$ cat src/rtl/trng_pkg.sv
// Shared TRNG datapath defaults and the constant clog2 helper.
package trng_pkg;

  localparam int TRNG_WORD_W_DEF = 32;
  localparam int TRNG_OVF_W_DEF  = 16;

  function automatic int clog2(input int value);
    int r;
    r = 0;
    for (int i = 0; i < 31; i++) begin
      if ((1 << i) < value) r = i + 1;
    end
    return r;
  endfunction

endpackage

$ cat src/rtl/trng_sync_fifo.sv
// Single-clock word FIFO with registered empty/full flags; head word reads as 0 when empty.
// Pointers carry one extra wrap bit so equal addresses separate full from empty.
module trng_sync_fifo
  import trng_pkg::*;
#(
  parameter int WIDTH = 32,
  parameter int DEPTH = 4
) (
  input  logic                   clk,
  input  logic                   rst,
  input  logic                   i_push,
  input  logic [WIDTH-1:0]       i_push_dat,
  input  logic                   i_pop,
  output logic [WIDTH-1:0]       o_pop_dat,
  output logic                   o_empty,
  output logic                   o_full,
  output logic [clog2(DEPTH):0]  o_level
);

  localparam int AW = clog2(DEPTH);

  logic [WIDTH-1:0] r_mem [DEPTH];
  logic [AW:0]      r_wr_ptr;
  logic [AW:0]      r_rd_ptr;
  logic [AW:0]      w_wr_next;
  logic [AW:0]      w_rd_next;
  logic             r_empty;
  logic             r_full;
  logic             w_do_push;
  logic             w_do_pop;

  // A pop frees the slot the simultaneous push needs, so full does not block it.
  assign w_do_pop  = i_pop & ~r_empty;
  assign w_do_push = i_push & (~r_full | w_do_pop);

  assign w_wr_next = r_wr_ptr + {{AW{1'b0}}, w_do_push};
  assign w_rd_next = r_rd_ptr + {{AW{1'b0}}, w_do_pop};

  always_ff @(posedge clk or posedge rst) begin
    if (rst) begin
      r_wr_ptr <= '0;
      r_rd_ptr <= '0;
      r_empty  <= 1'b1;
      r_full   <= 1'b0;
    end else begin
      r_wr_ptr <= w_wr_next;
      r_rd_ptr <= w_rd_next;
      r_empty  <= (w_wr_next == w_rd_next);
      r_full   <= (w_wr_next[AW] != w_rd_next[AW]) &&
                  (w_wr_next[AW-1:0] == w_rd_next[AW-1:0]);
    end
  end

  always_ff @(posedge clk) begin
    if (w_do_push) r_mem[r_wr_ptr[AW-1:0]] <= i_push_dat;
  end

  assign o_pop_dat = r_empty ? '0 : r_mem[r_rd_ptr[AW-1:0]];
  assign o_empty   = r_empty;
  assign o_full    = r_full;
  assign o_level   = r_wr_ptr - r_rd_ptr;

endmodule

$ cat src/rtl/trng_word_packer.sv
// Packs accepted TRNG bits into WORD_W-bit words behind a FIFO, counting words dropped when full.
// Optional von Neumann corrector in front of the packer: define TRNG_VN_DEBIAS_EN.
module trng_word_packer
  import trng_pkg::*;
#(
  parameter int WORD_W     = TRNG_WORD_W_DEF,
  parameter int FIFO_DEPTH = 4,
  parameter bit MSB_FIRST  = 1'b1,
  parameter int OVF_W      = TRNG_OVF_W_DEF
) (
  input  logic                        clk,
  input  logic                        rst,
  input  logic                        enable,
  input  logic                        bit_in,
  input  logic                        bit_valid,
  output logic [WORD_W-1:0]           m_data,
  output logic                        m_valid,
  input  logic                        m_ready,
  output logic [clog2(FIFO_DEPTH):0]  fill_level,
  output logic [OVF_W-1:0]            overflow_cnt
);

  localparam int              CNT_W = clog2(WORD_W);
  localparam logic [CNT_W-1:0] LAST = CNT_W'(WORD_W - 1);

  logic              w_acc;
  logic              w_bit;
  logic              w_bit_vld;
  logic [WORD_W-1:0] r_sreg;
  logic [WORD_W-1:0] w_sreg_next;
  logic [CNT_W-1:0]  r_bit_cnt;
  logic              w_word_done;
  logic              w_empty;
  logic              w_full;
  logic              w_pop;
  logic              w_drop;
  logic [OVF_W-1:0]  r_ovf_cnt;

  assign w_acc = enable & bit_valid;

`ifdef TRNG_VN_DEBIAS_EN
  logic r_pair_vld;
  logic r_pair_bit;

  always_ff @(posedge clk or posedge rst) begin
    if (rst) begin
      r_pair_vld <= 1'b0;
      r_pair_bit <= 1'b0;
    end else if (!enable) begin
      r_pair_vld <= 1'b0;
      r_pair_bit <= 1'b0;
    end else if (w_acc) begin
      r_pair_vld <= ~r_pair_vld;
      if (!r_pair_vld) r_pair_bit <= bit_in;
    end
  end

  // Unequal pair emits its first bit (01 -> 0, 10 -> 1); equal pairs vanish.
  assign w_bit_vld = w_acc & r_pair_vld & (r_pair_bit ^ bit_in);
  assign w_bit     = r_pair_bit;
`else
  assign w_bit_vld = w_acc;
  assign w_bit     = bit_in;
`endif

  assign w_sreg_next = MSB_FIRST ? {r_sreg[WORD_W-2:0], w_bit}
                                 : {w_bit, r_sreg[WORD_W-1:1]};
  assign w_word_done = w_bit_vld & (r_bit_cnt == LAST);

  always_ff @(posedge clk or posedge rst) begin
    if (rst) begin
      r_sreg    <= '0;
      r_bit_cnt <= '0;
    end else if (!enable) begin
      r_sreg    <= '0;
      r_bit_cnt <= '0;
    end else if (w_bit_vld) begin
      r_sreg    <= w_sreg_next;
      r_bit_cnt <= w_word_done ? '0 : r_bit_cnt + CNT_W'(1);
    end
  end

  trng_sync_fifo #(
    .WIDTH (WORD_W),
    .DEPTH (FIFO_DEPTH)
  ) u_fifo (
    .clk        (clk),
    .rst        (rst),
    .i_push     (w_word_done),
    .i_push_dat (w_sreg_next),
    .i_pop      (m_ready),
    .o_pop_dat  (m_data),
    .o_empty    (w_empty),
    .o_full     (w_full),
    .o_level    (fill_level)
  );

  assign m_valid = ~w_empty;
  assign w_pop   = m_valid & m_ready;
  assign w_drop  = w_word_done & w_full & ~w_pop;

  always_ff @(posedge clk or posedge rst) begin
    if (rst) begin
      r_ovf_cnt <= '0;
    end else if (w_drop && (r_ovf_cnt != '1)) begin
      r_ovf_cnt <= r_ovf_cnt + OVF_W'(1);
    end
  end

  assign overflow_cnt = r_ovf_cnt;

endmodule
$ cat config.mk
export PLATFORM = asap7
export DESIGN_NAME = trng_word_packer
export DESIGN_NICKNAME = d
export VERILOG_FILES = /design/src/rtl/trng_pkg.sv /design/src/rtl/trng_sync_fifo.sv /design/src/rtl/trng_word_packer.sv
export SDC_FILE = /design/constraint.sdc
export NUM_CORES = 1
export LEC_CHECK = 0
export BUFFER_PORTS_ARGS = -buffer_cell BUFx2_ASAP7_75t_R
export CORE_ASPECT_RATIO = 1.2
export CORE_MARGIN = 3
export CORE_UTILIZATION = 30
export CORNER = BC
export DETAILED_ROUTE_END_ITERATION = 6
export PLACE_DENSITY = 0.57
export SETUP_SLACK_MARGIN = 5.0
export SYNTH_ARGS = -nofsm -noshare
export SYNTH_HDL_FRONTEND = slang
export SYNTH_SLANG_ARGS = --single-unit
$ cat constraint.sdc
# times in ps, capacitances in fF
create_clock -name clk -period 639 [get_ports clk]
set_clock_uncertainty 20 [all_clocks]
set_input_delay 63.9 -clock clk [delete_from_list [all_inputs] [get_ports clk]]
set_output_delay 63.9 -clock clk [all_outputs]
set_load 10 [all_outputs]
Word level (Yosys, flattened, before mapping)
Memory sizes are Yosys's and may differ from the RTL's.
Cells that the tools add are included.

cells by class
  bitwise operators = 10
  muxes and demuxes = 8
  add/sub/neg operators = 5
  reduce and logical (&&, ||, !) cells = 2
  equal/unequal tests = 6

operators with widths
  kind                                                                      count
  31-bit two-way mux                                                        2
  32-bit two-way mux                                                        1
  16-bit by 1-bit adder with 16-bit output (second input constant)          1
  16-bit inequality test (second input constant)                            1
  5-bit two-way mux                                                         3
  3-bit by 1-bit adder with 3-bit output                                    2
  1-bit bitwise AND                                                         6
  5-bit by 1-bit adder with 5-bit output (second input constant)            1
  5-bit == test (second input constant)                                     1
  3-bit == test                                                             1
  1-bit NOT                                                                 3
  3-bit subtractor                                                          1
  2-bit == test                                                             1
  1-bit logical AND                                                         2
  1-bit two-way mux                                                         2
  2-bit by 1-bit inequality test with 1-bit output (second input constant)  1
  1-bit inequality test                                                     1
  1-bit OR                                                                  1

word-level totals
  memories kept = 1
  register bits after elaboration = 60
  output and inout port bits = 52
  word-level logic and storage cells = 39
  RAM bits = 128

memory list
  name          depth  width  read ports  clocked after memory_dff  wr ports  RTL line              RTL
  u_fifo.r_mem  4      32     1           0                         1         trng_sync_fifo.sv:22  logic [WIDTH-1:0] r_mem [DEPTH];

Depth between registers and ports, before layout
Gate-level depths: netlist (run 1).

  depth after elaboration = 7
  depth in mapped cells = 8
  mapped depth without buffers = 6

By module
Synthesis (run 1) repeated with hierarchy kept, for this count alone.

unflattened totals
  cell total of the unflattened synthesis = 940
  area, all modules = 127.342 um^2

modules (own cells, without submodules)
  module            area each (um^2)  seq. area each (um^2)  cells each  times used
  trng_sync_fifo    91.767            40.357                 706         1
  trng_word_packer  35.575            19.712                 234         1

Least setup slack after synthesis (run 1)
Ideal clock, no wire load.

  kind = flip-flop to output port
  start = reg u_fifo.r_rd_ptr[0]
  end = out fill_level[2]
  cell stages (with the launch flop) = 8
  path slack = 365.7 ps
  path buffers = 2
  arrival = 189.4 ps
  cell sequence = DFFASRHQNx1 BUFx2 INVx1 BUFx2 NAND2x1 FAx1 XNOR2x2 XNOR2x2

between the ends
  word-level cells in the longest chain between the ends = 1

ends and longest elaborated chain
  item                    RTL line                RTL
  from (decl)             trng_sync_fifo.sv:24    logic [AW:0] r_rd_ptr;
  from (signal assigned)  trng_sync_fifo.sv:47    r_rd_ptr <= w_rd_next;
  3-bit subtractor        trng_sync_fifo.sv:61    assign o_level = r_wr_ptr - r_rd_ptr;
  to (decl)               trng_word_packer.sv:19  output logic [clog2(FIFO_DEPTH):0] fill_level,

No other way between the ends.

Worst setup path after layout (run 1)
  start = reg u_fifo.r_rd_ptr[1]
  end = out m_data[31]

between the ends
  word-level cells in the longest chain between the ends = 2

ends and longest elaborated chain
  item                    RTL line                RTL
  memory read 4 x 32 bit  -
  32-bit two-way mux      trng_sync_fifo.sv:58    assign o_pop_dat = r_empty ? '0 : r_mem[r_rd_ptr[AW-1:0]];
  to (decl)               trng_word_packer.sv:16  output logic [WORD_W-1:0] m_data,

No other way between the ends.

==> results of run 1 <==
[metrics by stage]
step	util, %	total power [mW]	hold slack [ps]
2_1_floorplan	-	0.951	15.2
3_3_place_gp	32.4	1.05	16.0
3_5_place_dp	32.4	1.05	16.3
4_1_cts	34.4	1.59	3.42
5_1_grt	34.4	1.62	1.97
6_report	34.4	1.58	3.73
[cells by family (layout without fill, tap and decap cells)]
group	after synthesis	in the layout
AO/OA/AOI/OAI	270	270
other	1	60
flip-flops	188	188
XOR/XNOR	26	26
adder cells (fa/ha/maj)	1	1
AND/OR/NAND/NOR	291	291
buffers and inverters	193	222
[power groups by stage]
stage,combinational (mW),sequential [mW],clock [mW]
6_report,0.600,0.423,0.553
5_1_grt,0.629,0.423,0.573
4_1_cts,0.613,0.423,0.558
3_5_place_dp,0.613,0.435,0
3_3_place_gp,0.612,0.435,0
2_1_floorplan,0.513,0.437,0
[critical path, stage by stage, from the launching register on]
cell and delay, ps:
DFFASRHQNx1 45, BUFx3 44, NAND2x1 28, OA211x2 24
OA21x2 17, BUFx2 26
[sequential cells by signal, summed over array words and instances (netlist names)]
signal,cells
u_fifo.r_mem,128
r_sreg,31
overflow_cnt,16
r_bit_cnt,5
u_fifo.r_rd_ptr,3
u_fifo.r_wr_ptr,3
u_fifo.o_empty,1
u_fifo.o_full,1
[synth_stat cells (all sizes together) (8+ instances only)]
cell and number:
AND3 12, OA21 160, INV 124, DFFASRHQN 60
OA211 96, DFFHQN 128, BUF 69, NAND2 225
OR3 12, XNOR2 24, AND2 8, OR4 12
[how the worst max path moves through the flow]
stage                     slack [ps]                from                  end
after floorplan                  366  u_fifo.r_rd_ptr[0]        fill_level[2]
after global placement           254              enable  u_fifo.r_mem[1][22]
after detailed placement         251              enable  u_fifo.r_mem[1][26]
after CTS                        275  u_fifo.r_rd_ptr[1]        fill_level[2]
after global routing             268  u_fifo.r_rd_ptr[1]        fill_level[2]
final                            275  u_fifo.r_rd_ptr[1]           m_data[31]
[area by class of cell]
| type | instances | area share [%] |
|---|---|---|
| inverters | 124 | 3.73 |
| repair buffers | 66 | 3.42 |
| clock inverters | 7 | 0.458 |
| multi-input cells | 588 | 41.0 |
| flip-flops and latches | 188 | 41.0 |
| well taps | 166 | 3.31 |
| clock buffers | 25 | 5.27 |
| tie cells | 60 | 1.79 |
[per-layer routing]
layer | global-route usage, % | share of wire (%)
M7 | 0 | 0
M6 | 0 | 0
M5 | 1.28 | 2.5
M4 | 1.70 | 7.7
M3 | 8.23 | 48
M2 | 9.49 | 42
==> impl_metrics.toml, run 1 <==
[placement]
place_area_um2 = 138
dpl.cell_count = 1192
pre_cts_ws_ps = 251
gp_congestion = 0.546
port_buffers = 57
dp.final_hpwl_mm = 1.62

[power]
switching_power_uw = 576
powerDensity_nw_per_um2 = 10800
leakage_nw = 92.7
intPower_uw = 999
p_comb_share_pct = 38.1
p_seq_share_pct = 26.8
switching_share_pct = 36.6
p_clk_share_pct = 35.1
ir_worst_vdd_mv = 3.14

[clock_network]
ctsResizeCount = 0
cts-buffers-inserted = 17
insertion_delay_ps = 65
post-cts-setup-buffers = 0
cts_hold_buffers = 0
clockRootBuffer = "BUFx8"
cts_buffer_depth = 2
cts_max_level = 4
clk_pin_slew_ps = 12
cts_tree = "built"
cts.sinks = 188

[worst_setup_path]
crit_path_start_kind = "register"
worstSetupPathType = "register to output pin"
worstPathMaxFanout = 56
r2r-end = "u_fifo.r_mem[0][26]"
rrSetupSlack_ps = 316
worstReg2RegStart = "r_bit_cnt[0]"
required_ps = 555
cp-end-kind = "output pin"
reg2reg_depth = 4
cp.arrival_ps = 280

[finish]
layout_common_cells = "NAND2x1, OA21x2, DFFHQNx1"
mostFrequentLayoutCell = "NAND2x1"
drive_gt1_share_pct = 37.8
antenna_cells = 0
fin_cells = 1224
multiInputGateArea_um2 = 60.0
area_delta_synth_final_pct = 11.7
regArea_um2 = 60.1
design_area_um2 = 146
fillCellCount = 2052
layout.nets = 1052

[timing]
rsz0062_at_grt = "false"
tns_ps = 0
worst_pin_slew_ps = 237
final.min_clock_period_ps = 364
fmax_ghz = 2.75
fin_crit_sh_pct = 57.0
setup_ws_ps = 275
hold_viol_final = 0
slew_headroom_pct = 25.9
slew_viol_final = 0
setup_violations = 0

[synthesis]
synth_compound_area_share_pct = 22.4
ys.flop_type = "DFFHQNx1"
synthSimpleGateAreaFrac_pct = 19.9
ys_ff_latch = 188
yosysUniqueCellTypes = 35
async_flop_share_pct = 31.9
ys_warn_count = 1
synth_xor_area_share_pct = 3.22
synth_comb_area_leader = "compound AO/OA/AOI/OAI gates"
yosys.area.top_type = "DFFHQNx1"
synthAdderAreaFrac_pct = 0.156
synth_cells = 970
synth_area_um2 = 131
seq_area_frac_synth_pct = 45.8
synth_area_leaders = "DFFHQNx1, DFFASRHQNx1, NAND2x1"
avgSynthCellArea_um2 = 0.135
yosys.area.top_type_share_pct = 28.5

[grt]
grt_usage_pct = 4.25
grt_pass1_vias = 7376
grt_pass1_wl_mm = 3.95
grt.overflow.total = 0
grt_max_degree = 77

[worst_hold_path]
hp-class = "input port to register"
hold_start = "bit_in"
min_path_cells = 2
hold_end = "u_fifo.r_mem[3][0]"

[floorplan]
die_area_um2 = 725
num_io_pins = 58
num_rows = 83
start_util_pct = 30.8
die_y_um = 28.9
die_w_um = 25.1
core-area_um2 = 426

[detailed_routing]
drtAntennaViolNets = 0
m3_length_mm = 1.19
initialDrtViolationCount = 157
vias_per_cell = 6.65
vias = 8134
wl_m2_mm = 1.06
wl_m4_um = 194
first_pass_iters = 4
wl_per_cell_um = 2.05
wirelength_mm = 2.51
drc_errors = 0

[run_status]
outcome = "finished, final reports clean"

[flow_run]
cap_viol_max_count = 0
(Power assumes the default switching activity.)
==> run 2, diff against run 1 <==
PLACE_DENSITY = 0.59   (was 0.57)
clock period = 299 ps   (was 639 ps; I/O delays follow)
==> run 2 against run 1 <==
Effect of this change: the run now ends with negative hold slack unresolved; sequential cell count did not move; via count increased by 3.8%; sequential power increased by 110%; clock-buffer cell count is the same; total power is 120% higher; worst hold slack got worse by 9.1 ps; wire length is 6.5% higher; worst setup slack got worse by 270 ps; largest power group unchanged.
==> impl_metrics.toml, run 2 (synthesized netlist as in run 1, its figures left out) <==
[detailed_routing]
drtAntennaViolNets = 0
initialDrtViolationCount = 121
drc_errors = 0
first_pass_iters = 4
vias_per_cell = 6.66
wl_per_cell_um = 2.10
vias = 8442
wirelength_mm = 2.67

[worst_setup_path]
cp.arrival_ps = 240
critPathSlowestCell = "DFFASRHQNx1"
critPathLaunch = "u_fifo.r_rd_ptr[1]"
r2r-end = "u_fifo.r_mem[1][18]"
cpPeakStageDelay_ps = 54
endpoint = "fill_level[2]"
crit_path_start_kind = "register"
reg2reg_depth = 6
worstReg2RegStart = "u_fifo.o_empty"
crit_chain = "BUFx12, FAx1, XNOR2x2, XNOR2x2, BUFx3"
cp-end-kind = "output pin"
rrSetupSlack_ps = 36
required_ps = 249
worstPathMaxFanout = 10
crit_top_cell = "XNOR2x2"
worstSetupPathType = "register to output pin"

[finish]
layout_common_cells = "NAND2x1, OA21x2, DFFHQNx1"
drive_gt1_share_pct = 40.3
layout.nets = 1096
largest_register_ffs = 128
fillCellCount = 1955
fin_cells = 1268
antenna_cells = 0
area_delta_synth_final_pct = 15.5
final_core_util_pct = 35.5
design_area_um2 = 151
mostFrequentLayoutCell = "NAND2x1"

[run_status]
violations = "negative hold slack"
outcome = "finished with violations"

[timing]
fmax_ghz = 3.45
setup_violations = 0
slew_headroom_pct = 41.3
hold_viol_final = 5
setup_ws_ps = 9.24
tns_ps = 0
final.min_clock_period_ps = 290
slew_viol_final = 0
hold_ws_ps = -5.42
rsz0062_at_grt = "true"
worst_pin_slew_ps = 188
fin_crit_sh_pct = 96.9

[grt]
grt_pass1_wl_mm = 4.15
grt_usage_pct = 4.46
grt_max_degree = 65
grt.overflow.total = 0
grt_pass1_vias = 7587

[floorplan]
core-area_um2 = 426
die_w_um = 25.1
num_rows = 83
num_io_pins = 58
die_area_um2 = 725
die_y_um = 28.9
start_util_pct = 30.8

[clock_network]
cts_max_level = 4
cts-buffers-inserted = 17
clockRootBuffer = "BUFx8"
clk_pin_slew_ps = 14
cts.sinks = 188
insertion_delay_ps = 61
cts_buffer_depth = 2
cts_tree = "built"

[placement]
port_buffers = 57
dp.final_hpwl_mm = 1.69
dpl.cell_count = 1209
pre_cts_ws_ps = 44.5
place_area_um2 = 140
gp_congestion = 0.540

[power]
power.total_mw = 3.41
ir_worst_vdd_mv = 6.84
powerDensity_nw_per_um2 = 22600
leakage_nw = 97.7

[flow_run]
cap_viol_max_count = 0

[worst_hold_path]
hp-class = "input port to async pin"
-- run 2: cell types whose count changed in the layout (fill, tap and decap cells not counted) --
cell / previous run / this run
BUFx3: 8 / 54
BUFx24: 4 / 1
BUFx12f: 0 / 1
CKINVDCx5p33: 0 / 2
CKINVDCx6p67: 0 / 1
BUFx12: 2 / 3
BUFx4f: 1 / 3
BUFx6f: 1 / 11
BUFx2: 58 / 43
INVx4: 3 / 1
BUFx4: 0 / 1
INVx6: 2 / 0
CKINVDCx8: 0 / 1
BUFx8: 1 / 2
-- run 2: where the power goes --
group          leakage, nW  switching [mW]  internal [mW]  total, mW
clock network         7.25           0.415          0.651       1.07
registers             22.5          0.0195          0.886      0.905
logic                 68.0           0.833          0.608       1.44
-- run 2: what timing repair did --
item / CTS / global route
endpoints found under the setup margin: 6 / 32
gates cloned: 2 / 1
hold buffers: 14 / 0
setup buffers: 3 / 9
resized for setup: 23 / 21
endpoints found under the hold margin: 49 / 0
pin swaps: 0 / 0
-- run 2: worst min path at each step --
stage | start | to | slack [ps] | cells after the start
2_1_floorplan | enable | r_bit_cnt[1] | 11 | 2
3_3_place_gp | u_fifo.r_mem[2][1] | u_fifo.r_mem[2][1] | 16 | 1
4_1_cts | bit_valid | r_sreg[0] | 1 | 5
3_5_place_dp | u_fifo.r_mem[2][1] | u_fifo.r_mem[2][1] | 16 | 1
6_report | rst | r_bit_cnt[0] | -5 | 4
5_1_grt | rst | r_bit_cnt[1] | 0.2 | 4
-- run 2: critical path: cells and delay by family (launching register included) --
family,cells,cell delay (ps)
flops,1,54
xor+xnor,2,51
buf+inv,2,48
fa+ha+maj,1,19
-- run 2: final cells by class --
| cell class | instances | area [um^2] | area share [%] |
|---|---|---|---|
| Tie cell | 60 | 2.62 | 1.73 |
| Multi-Input combinational cell | 588 | 60.0 | 39.6 |
| Sequential cell | 188 | 60.1 | 39.7 |
| Tap cell | 166 | 4.84 | 3.20 |
| Clock inverter | 7 | 1.57 | 1.04 |
| Timing Repair Buffer | 110 | 10.1 | 6.69 |
| Inverter | 124 | 5.45 | 3.60 |
| Clock buffer | 25 | 6.68 | 4.41 |
-- run 2: per-layer routing --
metal	wire (um)	GRT usage [%]	part of all wire, %	vias to the layer above
M7	0	0	0	-
M6	0	0	0	0
M5	52	0.980	1.9	0
M4	214	1.97	8.0	42
M3	1270	8.57	48	300
M2	1130	10.2	42	4750
M1	-	-	-	3350
==> run 3, diff against run 2 <==
CORE_MARGIN = 1   (was 3)
==> run 3 against run 2 <==
Effect of this change: the flow now finishes without violations; critical path depth grew 1; maximum frequency is 0.32% higher; sequential power barely moved; sequential cell count is the same; sequential share of layout area is essentially flat; global-route usage is 1.5 points higher; largest cell class is now multi-input combinational cells.
==> impl_metrics.toml, run 3 (synthesized netlist as in run 1, its figures left out) <==
[grt]
grt_pass1_wl_mm = 3.97
grt_pass1_vias = 7653
grt_max_degree = 65
grt_usage_pct = 5.98
grt.overflow.total = 0

[worst_setup_path]
critPathLaunch = "u_fifo.r_rd_ptr[1]"
worstPathMaxFanout = 12
cp.arrival_ps = 239
worstSetupPathType = "register to output pin"
cp-end-kind = "output pin"
worstReg2RegStart = "r_bit_cnt[0]"
crit_path_start_kind = "register"
required_ps = 249

[power]
intPower_mw = 2.22
p_clk_share_pct = 31.5
leakage_nw = 98.1
switching_power_mw = 1.26
switching_share_pct = 36.2
ir_worst_vdd_mv = 6.76
powerDensity_nw_per_um2 = 23000
p_seq_share_pct = 26.0
p_comb_share_pct = 42.6

[finish]
drive_gt1_share_pct = 40.6
antenna_cells = 0
largest_register_ffs = 128
layout.nets = 1088
design_area_um2 = 151
area_delta_synth_final_pct = 15.4
layout_common_cells = "NAND2x1, OA21x2, DFFHQNx1"
mostFrequentLayoutCell = "NAND2x1"

[floorplan]
die_y_um = 24.9
die_w_um = 21.1
num_io_pins = 58
die_area_um2 = 525
num_rows = 84
start_util_pct = 30.4
core-area_um2 = 431

[detailed_routing]
initialDrtViolationCount = 153
wl_per_cell_um = 2.04
wirelength_mm = 2.57
drc_errors = 0
drtAntennaViolNets = 0
first_pass_iters = 3
vias = 8503
vias_per_cell = 6.74

[clock_network]
cts.sinks = 188
cts_max_level = 4
clockRootBuffer = "BUFx8"
insertion_delay_ps = 64
cts-buffers-inserted = 17
clk_pin_slew_ps = 12
cts_tree = "built"
cts_buffer_depth = 2

[flow_run]
cap_viol_max_count = 0

[run_status]
outcome = "finished, final reports clean"

[worst_hold_path]
hold_start = "bit_valid"
hp-class = "input port to register"

[timing]
slew_headroom_pct = 43.3
tns_ps = 0
rsz0062_at_grt = "true"
final.min_clock_period_ps = 289
hold_viol_final = 0
worst_pin_slew_ps = 181
setup_violations = 0
slew_viol_final = 0
fin_crit_sh_pct = 96.6
fmax_ghz = 3.46

[placement]
port_buffers = 57
dp.final_hpwl_mm = 1.52
gp_congestion = 0.542
place_area_um2 = 139
[run 3: cell count changes in the layout (fill, tap and decap cells not counted), sizes merged]
cell,before,now
BUF,135,131
CKINVDC,4,0
[run 3: layout make-up]
type | count | area, um^2
tie | 60 | 2.62
timing repair buffer | 102 | 10.2
clock buffer | 29 | 7.41
tap | 168 | 4.90
fill | 1983 | 280
sequential | 188 | 60.1
clock inverter | 3 | 0.219
inverter | 124 | 5.47
multi-input combinational | 588 | 60.4
[run 3: per-layer routing]
metal / track usage [%] / up-vias / routed length [um]
M6: 0 / 0 / 0
M7: 0 / - / 0
M1: - / 3335 / -
M2: 14.4 / 4819 / 1120
M5: 1.22 / 0 / 31
M3: 12.0 / 315 / 1270
M4: 1.45 / 34 / 149
[run 3: power groups by stage]
stage | sequential, mW | combinational [mW] | clock, mW
floorplan | 0.934 | 1.10 | 0
global placement | 0.932 | 1.31 | 0
detailed placement | 0.932 | 1.31 | 0
CTS | 0.904 | 1.40 | 1.10
global route | 0.904 | 1.54 | 1.13
finish | 0.904 | 1.48 | 1.09
[run 3: stage by stage]
step           instances  hold slack [ps]  utilization (%)  total power [mW]  setup WS (ps)
2_1_floorplan       1029             11.3                -              2.03           40.1
3_3_place_gp        1203             16.2             32.3              2.25           49.8
3_5_place_dp        1203             16.6             32.3              2.25           47.4
4_1_cts             1258            0.706             34.6              3.40           3.41
5_1_grt             1262            0.928             35.1              3.58        -0.0317
6_report            1262             1.28             35.1              3.48           10.2
[run 3: path summary, 6_finish.rpt]
check | to | slack (ps) | depth (start not counted)
max | fill_level[2] | 10 | 6
min | r_sreg[0] | 1 | 5
max reg2reg | u_fifo.r_mem[3][24] | 29 | 5
min reg2reg | u_fifo.r_mem[2][1] | 16 | 1
max in group asynchronous | u_fifo.o_empty | 190 | 7
min in group asynchronous | overflow_cnt[8] | 11 | 7
[run 3: worst max-delay path, stage by stage (launching register included)]
cell and delay (ps):
DFFASRHQNx1 39, BUFx3 20, BUFx4f 22, FAx1 20, XNOR2x2 26, XNOR2x2 25, BUFx3 21
[run 3: what timing repair did]
action | in CTS | in global routing
hold buffers | 17 | 1
pin swaps | 0 | 7
setup buffers | 4 | 1
resized for setup | 2 | 55
endpoints found under the setup margin | 29 | 33
endpoints found under the hold margin | 45 | 1
gates cloned | 2 | 2
